===== src/rtl/heaa_mon_pkg.sv =====
// heaa_err_monitor shared types and constants.
// FSM state enum, ED width helper, default parameters.
package heaa_mon_pkg;

  typedef enum logic [1:0] {
    IDLE,
    RUN,
    DRAIN,
    DONE
  } mon_state_t;

  localparam int unsigned DEF_N     = 16;
  localparam int unsigned DEF_P     = 7;
  localparam int unsigned DEF_CW    = 16;
  localparam int unsigned DEF_ACC_W = 32;

  function automatic int unsigned ed_width(
    input int unsigned n
  );
    return n + 1;
  endfunction

endpackage


===== src/rtl/heaa_err_monitor_ed_calc.sv =====
// heaa_ed_calc: approx (OR lower part) vs exact sum.
// Purely combinational; emits |approx - exact|.
module heaa_ed_calc
  import heaa_mon_pkg::*;
#(
  parameter int N = DEF_N,
  parameter int P = DEF_P
) (
  input  logic [N-1:0] x,
  input  logic [N-1:0] y,
  output logic [N:0]   ed
);

  logic [N:0] approx;
  logic [N:0] exact;
  logic       c;

  // OR lower part, carry from top lower bit pair
  always_comb begin
    approx = '0;
    for (int i = 0; i < P - 1; i++) begin
      approx[i] = x[i] | y[i];
    end
    c = x[P-1] & y[P-1];
    approx[P-1] = x[P-1] ^ y[P-1];
    approx[N:P] = {1'b0, x[N-1:P]}
                + {1'b0, y[N-1:P]}
                + (N-P+1)'(c);
  end

  assign exact = {1'b0, x} + {1'b0, y};

  // absolute difference
  always_comb begin
    if (approx > exact) ed = approx - exact;
    else                ed = exact - approx;
  end

endmodule


===== src/rtl/heaa_err_monitor.sv =====
// heaa_err_monitor: streaming approx-adder error stats.
// HEAA_MON_SAT_EN: saturate sum_ed instead of wrapping.
module heaa_err_monitor
  import heaa_mon_pkg::*;
#(
  parameter int N     = DEF_N,
  parameter int P     = DEF_P,
  parameter int CW    = DEF_CW,
  parameter int ACC_W = DEF_ACC_W
) (
  input  logic             clk,
  input  logic             rst_n,
  input  logic             start,
  input  logic [CW-1:0]    num_samples,
  input  logic             in_valid,
  output logic             in_ready,
  input  logic [N-1:0]     x,
  input  logic [N-1:0]     y,
  output logic             busy,
  output logic             done,
  output logic [CW-1:0]    err_count,
  output logic [ACC_W-1:0] sum_ed,
  output logic [N:0]       max_ed
);

  localparam int EDW = int'(ed_width(N));

  mon_state_t state_q, state_d;

  logic [CW-1:0]  cnt;
  logic [CW-1:0]  nsamp;
  logic           acc;
  logic           last;
  logic           start_acc;
  logic [N-1:0]   x1, y1;
  logic           v1, v2;
  logic [EDW-1:0] ed_c, ed2;
  logic [ACC_W-1:0] sum_nx;

  assign start_acc = start &&
    (state_q == IDLE || state_q == DONE);
  assign in_ready = (state_q == RUN) && (cnt < nsamp);
  assign acc  = in_valid & in_ready;
  assign last = acc && (cnt == nsamp - CW'(1));
  assign busy = (state_q == RUN) || (state_q == DRAIN);
  assign done = (state_q == DONE);

  // state register
  always_ff @(posedge clk or negedge rst_n) begin
    if (!rst_n) state_q <= IDLE;
    else        state_q <= state_d;
  end

  // next-state logic
  always_comb begin
    state_d = state_q;
    unique case (state_q)
      IDLE, DONE: begin
        if (start) begin
          if (num_samples == '0) state_d = DONE;
          else                   state_d = RUN;
        end
      end
      RUN:   if (last) state_d = DRAIN;
      DRAIN: if (!v1 && !v2) state_d = DONE;
      default: state_d = IDLE;
    endcase
  end

  // run length capture and accepted count
  always_ff @(posedge clk or negedge rst_n) begin
    if (!rst_n) begin
      cnt   <= '0;
      nsamp <= '0;
    end else if (start_acc) begin
      cnt   <= '0;
      nsamp <= num_samples;
    end else if (acc) begin
      cnt   <= cnt + CW'(1);
    end
  end

  // S1: operand capture
  always_ff @(posedge clk or negedge rst_n) begin
    if (!rst_n) begin
      x1 <= '0;
      y1 <= '0;
      v1 <= 1'b0;
    end else begin
      v1 <= acc;
      if (acc) begin
        x1 <= x;
        y1 <= y;
      end
    end
  end

  heaa_ed_calc #(
    .N (N),
    .P (P)
  ) u_ed (
    .x  (x1),
    .y  (y1),
    .ed (ed_c)
  );

  // S2: error distance register
  always_ff @(posedge clk or negedge rst_n) begin
    if (!rst_n) begin
      ed2 <= '0;
      v2  <= 1'b0;
    end else begin
      v2 <= v1;
      if (v1) ed2 <= ed_c;
    end
  end

`ifdef HEAA_MON_SAT_EN
  localparam int SW =
    ((ACC_W > EDW) ? ACC_W : EDW) + 1;
  localparam logic [SW-1:0] SMAX =
    SW'({ACC_W{1'b1}});
  logic [SW-1:0] tot;
  assign tot = SW'(sum_ed) + SW'(ed2);
  assign sum_nx = (tot > SMAX) ?
    {ACC_W{1'b1}} : tot[ACC_W-1:0];
`else
  assign sum_nx = sum_ed + ACC_W'(ed2);
`endif

  // S3: statistics, cleared by an accepted start
  always_ff @(posedge clk or negedge rst_n) begin
    if (!rst_n) begin
      err_count <= '0;
      sum_ed    <= '0;
      max_ed    <= '0;
    end else if (start_acc) begin
      err_count <= '0;
      sum_ed    <= '0;
      max_ed    <= '0;
    end else if (v2) begin
      if (ed2 != '0) err_count <= err_count + CW'(1);
      if (ed2 > max_ed) max_ed <= ed2;
      sum_ed <= sum_nx;
    end
  end

endmodule


===== config.mk =====
export PLATFORM = asap7
export DESIGN_NAME = heaa_err_monitor
export DESIGN_NICKNAME = d
export VERILOG_FILES = /design/src/rtl/heaa_mon_pkg.sv /design/src/rtl/heaa_err_monitor_ed_calc.sv /design/src/rtl/heaa_err_monitor.sv
export SDC_FILE = /design/constraint.sdc
export NUM_CORES = 1
export LEC_CHECK = 0
export BUFFER_PORTS_ARGS = -buffer_cell BUFx4_ASAP7_75t_R
export CAP_MARGIN = 20
export CORE_UTILIZATION = 59
export CORNER = BC
export CTS_BUF_LIST = BUFx4_ASAP7_75t_R BUFx8_ASAP7_75t_R
export CTS_CLUSTER_SIZE = 16
export DETAILED_ROUTE_END_ITERATION = 10
export MAX_ROUTING_LAYER = M5
export PLACE_DENSITY = 0.92
export SLEW_MARGIN = 30
export SYNTH_ARGS = -nofsm -noshare
export SYNTH_HDL_FRONTEND = slang
export SYNTH_SLANG_ARGS = --single-unit

===== constraint.sdc =====
# times in ps, capacitances in fF
create_clock -name clk -period 320 [get_ports clk]
set_input_delay 16 -clock clk [delete_from_list [all_inputs] [get_ports clk]]
set_output_delay 16 -clock clk [all_outputs]
set_load 1 [all_outputs]

Word level (Yosys, flattened, before mapping)
Index checks and enable logic that the tools add are counted.
Storage, ports and cells
  register bits: 150
  input bits: 52
  logic and storage cells: 74
Cells by class
  add/subtract/negate cells: 9
  $lt $le $gt $ge: 3
  equal/unequal tests: 7
  mux-type cells: 16
  bitwise operators: 9
  reduce and logical (&&, ||, !) cells: 19
Operators by type and width (count)
  $mux 16: 5
  $mux 17: 4
  $mux 32: 2
  $gt 17x17->1: 2
  $sub 17x17->17: 2
  $add 16x1->16 const B: 2
  $add 32x17->32: 1
  $add 16x16->17: 1
  $reduce_bool 17->1: 1
  $eq 16x16->1: 1
  $logic_not 16->1: 1
  $lt 16x16->1: 1
  $sub 16x1->16 const B: 1
  $add 10x1->10: 1
  $add 9x9->10: 1
  $mux 2: 4
  $reduce_bool 2->1: 4
  $or 1x1->1: 6
  $pmux 2 s3: 1
  $eq 2x2->1 const B: 2
  $logic_and 1x1->1: 4
  $ne 2x2->1 const B: 2
  $reduce_and 2->1: 2
  $reduce_and 3->1: 1
  other kinds (8): 11

Longest topological paths before layout
Gate-level depths: netlist of run 1.
  word-level depth: 6
  gate-level depth with buffers: 10
  mapped depth without buffers: 9

By module
Synthesis of run 1 repeated with hierarchy kept, for this count alone.
Second synthesis, totals
  cell total of the unflattened synthesis: 1031
  area, all modules: 140.610 um2
Modules (own cells, without submodules)
  heaa_err_monitor: times used 1, cells each 1013, area each 138.889 um2
  heaa_ed_calc: times used 1, cells each 18, area each 1.720 um2

Worst setup path before layout of run 1
OpenSTA, ideal clock, no wires.
  path type: reg2reg
  from: register ed2[1]
  to: register sum_ed[23]
  setup time: 14.6 ps
  arrival: 260.7 ps
  data required time: 305.4 ps
  setup slack: 44.7 ps
  stages on the path, launching flop included: 11
  period minus slack after synthesis: 275.3 ps
  cells stage by stage: DFFASRHQNx1 BUFx3 INVx1 FAx1 MAJx2 MAJx2 MAJx2 MAJx2 OR5x1 XNOR2x2 AND2x2
On the way
  cells in the longest elaborated chain, start to end: 3
RTL lines
  start, declared: line heaa_err_monitor.sv:37  | logic [EDW-1:0] ed_c, ed2;
  start signal, assigned: line heaa_err_monitor.sv:110  | ed2 <= '0;
  start signal, assigned: line heaa_err_monitor.sv:114  | if (v1) ed2 <= ed_c;
  $add 32x17->32: line heaa_err_monitor.sv:128  | assign sum_nx = sum_ed + ACC_W'(ed2);
  $mux 32: line heaa_err_monitor.sv:141  | end else if (v2) begin
  $mux 32: line heaa_err_monitor.sv:137  | end else if (start_acc) begin
  end signal, assigned: line heaa_err_monitor.sv:144  | sum_ed <= sum_nx;
  end, declared: line heaa_err_monitor.sv:22  | output logic [ACC_W-1:0] sum_ed,
No other way between the ends. The select of a mux whose other input is x is not followed.
A chain may end at the register's enable or synchronous reset.

Worst setup path after layout of run 1
  from: register sum_ed[0]
  to: register sum_ed[23]
On the way
  cells in the longest elaborated chain, start to end: 3
RTL lines (line)
  $add 32x17->32: heaa_err_monitor.sv:128
  $mux 32: heaa_err_monitor.sv:141
  $mux 32: heaa_err_monitor.sv:137
No other way between the ends. The select of a mux whose other input is x is not followed.

==> results of run 1 <==
==> power groups by stage <==
stage | Combinational [µW] | Sequential (µW) | Clock [µW]
final | 781 | 649 | 279
after global routing | 814 | 656 | 296
after CTS | 774 | 647 | 281
after detailed placement | 760 | 661 | 0
after global placement | 750 | 658 | 0
after floorplan | 638 | 620 | 0
==> cells in the mapped netlist (5+ instances only) <==
cell / instances
OR4x1: 20
OA211x2: 10
AND3x1: 49
OAI21x1: 25
NAND2x1: 39
OR3x1: 50
DFFASRHQNx1: 108
AO21x1: 40
BUFx3: 7
OR5x1: 8
AND4x1: 6
XNOR2x2: 37
NOR2x1: 17
OR2x2: 16
AND5x1: 11
OA21x2: 21
AO22x1: 6
AOI21x1: 5
XOR2x2: 10
INVx1: 93
BUFx2: 40
MAJx2: 8
AND2x2: 43
AO31x2: 6
==> critical path, delay by kind of cell, from the launching register on <==
| family | cells | cell delay, ps |
|---|---|---|
| xor gates and xnor gates | 1 | 25 |
| DFF | 1 | 59 |
| adders and majority gates | 5 | 121 |
| and+or+nand+nor | 3 | 75 |
==> flip-flops by register name (all words and copies together) (netlist names) <==
register and flops:
sum_ed 32, cnt 16, err_count 16, nsamp 16, ed2 6, max_ed 6, x1 6, y1 6
state_q 2, v1 1, v2 1
==> cell families after synthesis <==
family          after synthesis  share of synthesized area (%)
xor+xnor                     51                           8.32
simple gates                262                           24.3
compound gates              133                           16.1
flops                       108                           41.4
fa+ha+maj                     9                           1.27
other cells                   2                         0.0884
buf+inv                     147                           8.51
==> how the worst min path moves through the flow <==
stage,slack [ps],end,from
2_1_floorplan,-0.9,cnt[0],rst_n
3_3_place_gp,37,nsamp[6],num_samples[6]
3_5_place_dp,37,nsamp[7],num_samples[7]
4_1_cts,0.5,v1,in_valid
5_1_grt,2,sum_ed[4],rst_n
6_report,2,sum_ed[4],rst_n
==> per-stage QoR <==
stage | setup slack (ps) | hold slack [ps] | utilization, % | area [µm²] | instances
final | 25.7 | 1.82 | 72.8 | 119 | 1047
after detailed placement | 31.8 | 37.1 | 68.8 | 113 | 970
after CTS | 28.7 | 0.512 | 72.3 | 118 | 1041
after floorplan | 44.7 | -0.903 | - | 104 | 829
after global placement | 37.6 | 36.8 | 68.8 | 113 | 970
after global routing | 20.7 | 2.20 | 72.8 | 119 | 1047
==> area by class of cell <==
cell class              instances  area (µm²)
multi-input cells             455        49.5
fillers                       775        44.5
flip-flops and latches        108        40.9
repair buffers                162        15.1
tie cells                     119        5.21
inverters                      94        4.14
well taps                      94        2.74
clock buffers                  12        1.37
clock inverters                 3       0.262
==> layer usage <==
| metal | GRT usage (%) | wire (µm) |
|---|---|---|
| M2 | 23.5 | 664 |
| M3 | 22.2 | 972 |
| M4 | 2.36 | 200 |
| M5 | 2.25 | 42 |
| M6 | - | 0 |
| M7 | - | 0 |
==> what timing repair did <==
action / 4_1_cts / 5_1_grt
hold buffers: 56 / 4
resized for setup: 0 / 0
endpoints found under the hold margin: 28 / 52
==> summary.txt, run 1 <==
Floorplanning
  • Core ar.: 164 µm²
  • Starting Density: 60.4%
  • Die height: 15.0 µm
  • Chip Width: 15.0 µm
  • Die Area: 224 µm²
  • Row cnt: 47
  • Io pins: 120

Yosys
  • Syn_area_per_cell: 0.139 µm²
  • Synthesized area: 99.0 µm²
  • Fraction of registers with async set/reset: 100%
  • Post-synthesis sequential area ratio: 41.4%
  • Yosys cell types: 42
  • Cell taking the most area after synthesis: DFFASRHQNx1
  • Seq cells post-synth: 108
  • Syn Inst Count: 712
  • Syn. warnings: 1
  • Ys flop type: DFFASRHQNx1
  • Synth area leaders: DFFASRHQNx1 41%, XNOR2x2 6.0%, OR3x1 4.4%, AND3x1 4.3%, INVx1 4.1%
  • Synth top area share: 41.4%

Setup path
  • Critical R2R Launch: sum_ed[0]
  • Critical path cell sequence: NOR2x1 > FAx1 > MAJx2 > MAJx2 > MAJx2 > MAJx2 > OR5x1 > XNOR2x2 > AND2x2
  • WP data required: 358 ps
  • Kind of critical path: reg -> reg
  • Critical Path Start: sum_ed[0]
  • Worst R2R End: sum_ed[23]
  • Worst setup SP type: flip-flop
  • Reg2reg path depth: 9
  • Critical path's slowest cell: DFFASRHQNx1
  • Top cell by count, worst path: MAJx2
  • R2R Setup Slk: 26 ps
  • Max incr delay on CP: 59 ps
  • Crit path capture: sum_ed[23]
  • Crit. End Element: flip-flop
  • Worst EP arrival: 332 ps
  • Critical path peak fanout: 10

Clock tree
  • Root Driver: BUFx4
  • CTS Buf Count: 9
  • CTS sink cnt: 108
  • Htree depth: 3
  • Reg clk slew, reported paths: 23 ps
  • Post-CTS setup buffer count: 0
  • CTS tree: built
  • Worst skew pair latency: 52 ps
  • Buffers from clock root to sink, at most: 2

Power
  • Logic pwr share: 45.7%
  • Internal power: 1070 µW
  • Clock Power Share: 16.3%
  • Leakage: 0.0647 µW
  • Worst VDD drop: 4660 µV
  • Post-route total power: 1710 µW
  • Seq pwr share: 38.0%
  • Pwr Density: 14,300 nW/µm²
  • Sw frac: 37.3%
  • P_sw: 637 µW

Route
  • Vias per Instance: 6.91
  • # DRC: 0
  • DRT iter0 DRCs: 221
  • WL final: 1.88 mm
  • Routed WL per cell: 1.80 µm
  • Antenna-violating nets left: 0
  • First-pass DRT Iterations: 4
  • Vias: 7,237

Timing
  • Setup tns final: 0 ps
  • Final hold vios: 0
  • Unrepaired setup endpoints after global routing: no
  • Max transition margin: 71.3%
  • Fmax: 3400 MHz
  • Slew @ Worst Pin: 91.8 ps
  • Setup-failing EPs final: 0
  • Max Slew Vio Count: 0
  • Fin crit period: 294 ps
  • Layout Skew: 5.32 ps
  • Tcrit/Tclk final: 92.0%

Flow run
  • Max-cap violations: 0

Global route
  • Largest net degree at the start of global routing: 109
  • First-pass GRT wire length: 3.11 mm
  • Vias in the first global route: 6,724
  • Grt ovf: 0
  • All-Layer GR Usage: 13.5%

Final layout
  • NumNets Final: 1,002
  • Commonest cells after routing, fill and taps aside: 108 x DFFASRHQNx1, 108 x TIEHIx1, 98 x BUFx4, 93 x INVx1, 60 x BUFx2
  • N_diodes: 0
  • Share of layout cells above drive strength 1: 35.8%
  • Area Overhead vs Synth: 20.5%

Placement
  • Buffers on Ports: 88
  • RePlAce Congestion: 0.651
  • Post-DP HPWL: 1.33 mm

Status
  • Status: finished, final reports clean

Worst hold path
  • Worst min-delay path category: in -> async
Power figures use the tool's default switching activity.
==> inputs of run 2 (changes only) <==
Settings changed: PLACE_DENSITY 0.92 to 0.93.
==> run 2 against run 1 <==
Compared with the run above:
- final area about the same
- die area unchanged
- utilization about the same
- critical path depth unchanged
- sequential share of layout area about the same
- clock skew down 0.50 ps
- global-route usage down 0.11 points
- power down 1.5%
- highest routed layer unchanged
==> summary.txt, run 2 (synthesized netlist as in run 1, its figures left out) <==
Status
  • Status: finished, final reports clean

Final layout
  • N_diodes: 0 (unchanged)
  • Multi-input gate area: 49.5 µm² (unchanged)
  • NumNets Final: 1,003 (+0.10%)
  • Share of layout cells above drive strength 1: 35.8% (+0.067 points)
  • Fillers: 756 (-2.5%)
  • Largest register FFs: 32 (unchanged)
  • Design Area, Final: 119 µm² (about the same)
  • Biggest register: sum_ed
  • Register Area: 40.9 µm² (unchanged)
  • Area Overhead vs Synth: 20.6% (about the same)
  • Commonest cells after routing, fill and taps aside: 108 x DFFASRHQNx1, 108 x TIEHIx1, 97 x BUFx4, 93 x INVx1, 60 x BUFx2

Timing
  • Unrepaired setup endpoints after global routing: no
  • Setup tns final: 0 ps (unchanged)
  • Fmax: 3450 MHz (+1.5%)
  • Slew @ Worst Pin: 93.8 ps (+2.01 ps)
  • Max transition margin: 70.7% (-0.63 points)
  • Layout Skew: 4.82 ps (-0.495 ps)
  • Fin crit period: 290 ps (-4.45 ps)
  • Setup-failing EPs final: 0 (unchanged)
  • Max Slew Vio Count: 0 (unchanged)
  • Final hold vios: 0 (unchanged)
  • Tcrit/Tclk final: 90.6% (-1.4 points)

Setup path
  • WP data required: 360 ps (+2 ps)
  • Critical path's slowest cell: DFFASRHQNx1
  • Worst EP arrival: 330 ps (-3 ps)
  • Crit. End Element: flip-flop
  • Kind of cell adding the most delay to the critical path: adder cells
  • Critical path cell sequence: NOR2x1 > FAx1 > MAJx2 > MAJx2 > MAJx2 > MAJx2 > OR5x1 > XNOR2x2 > AND2x2
  • Max incr delay on CP: 58 ps (about the same)
  • Top cell by count, worst path: MAJx2
  • Kind of critical path: reg -> reg
  • Worst setup SP type: flip-flop
  • Critical path peak fanout: 10 (unchanged)
  • Crit path buffers/inverters: 0 (unchanged)

Clock tree
  • Resized Gates After CTS: 0 (unchanged)
  • CTS sink cnt: 108 (unchanged)
  • CTS tree: built
  • Reg clk slew, reported paths: 22 ps (about the same)
  • # hold bufs at CTS: 56 (unchanged)
  • Post-CTS setup buffer count: 0 (unchanged)
  • CTS Buf Count: 9 (unchanged)
  • Worst skew pair latency: 52 ps (about the same)
  • Root Driver: BUFx4
  • Htree depth: 3 (unchanged)
  • Buffers from clock root to sink, at most: 2 (unchanged)

Placement
  • Placement Cell Area: 113 µm² (about the same)
  • RePlAce Congestion: 0.621 (-4.7%)
  • Post-DP HPWL: 1.36 mm (+2.5%)
  • Buffers on Ports: 88 (unchanged)

Route
  • DRT iter0 DRCs: 208 (-5.9%)
  • WL final: 1.88 mm (unchanged)
  • Routed WL per cell: 1.79 µm (about the same)
  • First-pass DRT Iterations: 4 (unchanged)
  • Antenna-violating nets left: 0 (unchanged)
  • # DRC: 0 (unchanged)
  • Vias: 7,271 (+0.47%)
  • Vias per Instance: 6.94 (+0.37%)

Power
  • Pwr Density: 14,100 nW/µm² (-1.6%)
  • Worst VDD drop: 5000 µV (+7.3%)
  • Leakage: 0.0645 µW (-0.26%)

Floorplanning
  • Row cnt: 47 (unchanged)
  • Chip Width: 15.0 µm (unchanged)
  • Io pins: 120 (unchanged)
  • Die height: 15.0 µm (unchanged)
  • Core ar.: 164 µm² (unchanged)
  • Starting Density: 60.4% (unchanged)
  • Die Area: 224 µm² (unchanged)

Global route
  • First-pass GRT wire length: 3.08 mm (-0.74%)
  • Grt ovf: 0 (unchanged)
  • Vias in the first global route: 6,670 (-0.80%)
  • All-Layer GR Usage: 13.4% (-0.11 points)
  • Largest net degree at the start of global routing: 109 (unchanged)

Worst hold path
  • Worst min-delay path category: in -> reg

Flow run
  • Max-cap violations: 0 (unchanged)
[run 2: changes by cell type in the layout (fill, tap and decap cells not counted)]
cell	before	now
BUFx3	11	12
BUFx4	98	97
BUFx8	2	0
CKINVDCx6p67	0	1
INVx2	0	3
INVx4	1	0
[run 2: area by class of cell]
class	count	area share, %
tie	119	4.36
tap	94	2.30
timing repair buffer	163	12.7
multi-input combinational	455	41.5
inverter	94	3.47
clock inverter	6	0.586
clock buffer	9	0.770
sequential	108	34.3
[run 2: worst reg2reg max path, delay by kind of cell (launching register included)]
family	cells	stage delay [ps]
xor gates and xnor gates	1	25
adders and majority gates	5	121
DFF	1	58
and+or+nand+nor	3	76
[run 2: per-stage QoR]
step	utilization, %	instances	power, µW	hold WS, ps	setup slack (ps)
floorplan	-	829	1260	-0.903	44.7
finish	72.9	1048	1680	2.69	30.1
global placement	68.8	971	1410	36.8	37.2
detailed placement	68.8	971	1420	36.9	34.4
CTS	72.3	1042	1680	0.219	31.6
global route	72.9	1048	1740	0.267	24.7
[run 2: report_power, final]
part / internal, µW / leakage, µW / switching, µW
combinational: 443 / 0.0514 / 342
sequential: 519 / 0.0121 / 124
clock: 79.4 / 0.00103 / 174
[run 2: path summary, 6_finish.rpt]
check                      slack, ps  cells past startpoint  startpoint          to
setup / recovery                  30                      9   sum_ed[0]  sum_ed[23]
hold / removal                     3                      4    in_valid          v1
setup reg to reg                  30                      9   sum_ed[0]  sum_ed[23]
hold reg to reg                   49                      2       y1[0]       y1[0]
max in group asynchronous        262                      5       rst_n   max_ed[5]
min in group asynchronous         13                      5       rst_n  sum_ed[22]
[run 2: routing by layer]
metal / share of wire, % / wire length [µm] / track usage, %
M2: 37 / 699 / 23.9
M3: 50 / 947 / 21.3
M4: 10 / 190 / 2.74
M5: 2.2 / 42 / 2.13
M6: 0 / 0 / -
M7: 0 / 0 / -
==> inputs of run 3 (changes only) <==
==> constraint.sdc (replaced) <==
# times in ps, capacitances in fF
create_clock -name clk -period 320 [get_ports clk]
set_input_delay 32 -clock clk [delete_from_list [all_inputs] [get_ports clk]]
set_output_delay 32 -clock clk [all_outputs]
set_load 1 [all_outputs]
==> run 3 against run 2 <==
Compared with the run above:
- clock skew fell by 0.095 ps
- highest routed layer unchanged
- fmax rose by 0.12%
- non-clock buffer count fell by 37
- sequential share of layout area rose by 0.89 points
- global-route usage fell by 0.29 points
- final cell count fell by 3.6%
- setup slack improved by 0.36 ps
- count of clock-buffer cells in the layout did not move
- sequential cell count did not move
- utilization fell by 1.9 points
- worst hold slack improved by 3.5 ps
- first-iteration DRC count fell by 41%
==> summary.txt, run 3 (synthesized netlist as in run 1, its figures left out) <==
Timing
  • Fin worst setup slack: 30.5 ps (+0.358 ps)
  • Max transition margin: 72.9% (+2.2 points)
  • Fin crit period: 290 ps (-0.358 ps)
  • Setup-failing EPs final: 0 (unchanged)
  • Fmax: 3450 MHz (+0.12%)
  • Max Slew Vio Count: 0 (unchanged)
  • Layout Skew: 4.73 ps (-0.0951 ps)
  • Setup tns final: 0 ps (unchanged)
  • Slew @ Worst Pin: 86.6 ps (-7.20 ps)
  • Tcrit/Tclk final: 90.5% (-0.11 points)
  • Final hold vios: 0 (unchanged)
  • Unrepaired setup endpoints after global routing: no

Final layout
  • NumNets Final: 966 (-3.7%)
  • N_diodes: 0 (unchanged)
  • Largest register FFs: 32 (unchanged)
  • Register Area: 40.9 µm² (unchanged)
  • Multi-input gate area: 49.5 µm² (unchanged)
  • Fillers: 804 (+6.3%)
  • Area Overhead vs Synth: 17.5%
  • Biggest register: sum_ed
  • Share of layout cells above drive strength 1: 33.2% (-2.7 points)
  • Commonest cells after routing, fill and taps aside: 108 x DFFASRHQNx1, 108 x TIEHIx1, 97 x BUFx4, 93 x INVx1, 50 x OR3x1

Floorplanning
  • Chip Width: 15.0 µm (unchanged)
  • Core ar.: 164 µm² (unchanged)
  • Row cnt: 47 (unchanged)
  • Die Area: 224 µm² (unchanged)
  • Die height: 15.0 µm (unchanged)
  • Starting Density: 60.4% (unchanged)
  • Io pins: 120 (unchanged)

Placement
  • RePlAce Congestion: 0.623 (+0.31%)
  • Buffers on Ports: 88 (unchanged)
  • Place WS: 34.8 ps (+0.306 ps)
  • Post-DP HPWL: 1.38 mm (+1.4%)

Global route
  • Grt ovf: 0 (unchanged)
  • First-pass GRT wire length: 3.02 mm (-2.2%)
  • Vias in the first global route: 6,484 (-2.8%)
  • Largest net degree at the start of global routing: 109 (unchanged)
  • All-Layer GR Usage: 13.1% (-0.29 points)

Clock tree
  • Buffers from clock root to sink, at most: 2 (unchanged)
  • Post-CTS setup buffer count: 0 (unchanged)
  • Htree depth: 3 (unchanged)
  • CTS sink cnt: 108 (unchanged)
  • Root Driver: BUFx4
  • CTS tree: built
  • Worst skew pair latency: 51 ps (about the same)
  • CTS Buf Count: 9 (unchanged)
  • Reg clk slew, reported paths: 25 ps (+2 ps)

Route
  • WL final: 1.85 mm (-1.7%)
  • Antenna-violating nets left: 0 (unchanged)
  • Vias per Instance: 6.98 (+0.54%)
  • Routed WL per cell: 1.83 µm (+2.0%)
  • DRT iter0 DRCs: 123 (-41%)
  • First-pass DRT Iterations: 4 (unchanged)
  • Vias: 7,045 (-3.1%)
  • # DRC: 0 (unchanged)

Setup path
  • WP data required: 357 ps (-2 ps)
  • Crit path buffers/inverters: 0 (unchanged)
  • Top cell by count, worst path: MAJx2
  • Critical path's slowest cell: DFFASRHQNx1
  • Critical path cell sequence: NOR2x1 > FAx1 > MAJx2 > MAJx2 > MAJx2 > MAJx2 > OR5x1 > XNOR2x2 > AND2x2
  • Crit. End Element: flip-flop
  • Worst setup SP type: flip-flop
  • Critical path peak fanout: 10 (unchanged)
  • Max incr delay on CP: 58 ps (about the same)
  • Kind of cell adding the most delay to the critical path: adder cells
  • Kind of critical path: reg -> reg
  • R2R Setup Slk: 30 ps (about the same)
  • Worst R2R End: sum_ed[23]
  • Reg2reg path depth: 9 (unchanged)
  • Critical R2R Launch: sum_ed[0]
  • Worst EP arrival: 327 ps (-3 ps)

Status
  • Status: finished, final reports clean

Power
  • P_sw: 633 µW (-1.2%)
  • Worst VDD drop: 5380 µV (+7.7%)
  • Sw frac: 38.0% (-0.070 points)
  • Leakage: 0.0626 µW (-2.9%)
  • Clock Power Share: 14.5% (-0.6 points)
  • Seq pwr share: 38.6% (+0.4 points)
  • Pwr Density: 14,300 nW/µm² (+1.6%)
  • Internal power: 1030 µW (-0.90%)
  • Logic pwr share: 46.9% (+0.2 points)

Worst hold path
  • HP Start: num_samples[15]
  • Worst min-delay path category: in -> reg
  • Hold depth: 3 (-1)
  • Worst Hold Path EP: nsamp[15]

Flow run
  • Max-cap violations: 0 (unchanged)
## run 3: changes by cell type in the layout (fill, tap and decap cells not counted), sizes merged
cell / delta
BUF: -37
CKINVDC: -1
## run 3: area by class of cell
cell class | count | share of cell area [%]
sequential | 108 | 35.2
clock inverter | 5 | 0.313
tap | 94 | 2.36
clock buffer | 9 | 0.790
inverter | 94 | 3.56
multi-input combinational | 455 | 42.6
timing repair buffer | 126 | 10.7
tie | 119 | 4.47
## run 3: routing by layer
metal | global-route usage, % | wire length (µm)
M7 | - | 0
M6 | - | 0
M5 | 2.22 | 35
M4 | 2.31 | 198
M3 | 21.1 | 943
M2 | 23.3 | 670
## run 3: power by group through the flow
stage	logic, µW	registers (µW)	clock network, µW
finish	781	644	241
detailed placement	767	656	0
CTS	775	643	244
global placement	756	653	0
floorplan	638	620	0
global route	813	651	256
## run 3: metrics by stage
stage,hold WS (ps),util (%),instances,cell area (µm²),total power (µW)
floorplan,15.1,-,829,104,1260
global placement,48.1,68.8,971,113,1410
detailed placement,48.0,68.8,971,113,1420
CTS,5.17,70.6,1006,116,1660
global route,4.71,71.0,1010,116,1720
finish,6.16,71.0,1010,116,1670
## run 3: how the worst max path moves through the flow
stage                          from          to  slack [ps]  depth (start not counted)
final                     sum_ed[0]  sum_ed[23]          30                          9
after global routing      sum_ed[0]  sum_ed[23]          23                          9
after CTS                 sum_ed[0]  sum_ed[23]          31                          9
after detailed placement  sum_ed[0]  sum_ed[23]          35                          9
after global placement    sum_ed[0]  sum_ed[23]          38                          9
after floorplan              ed2[1]  sum_ed[23]          45                         10
## run 3: repair_timing
item,CTS,global route
endpoints found under the hold margin,21,12
gates resized for setup,0,0
endpoints found under the setup margin,0,0
hold buffers,21,2
## run 3: tightest hold or removal path: cells and delay by family
family,cells,cell delay [ps]
simple gates,1,11
compound gates,1,12
buf+inv,1,16
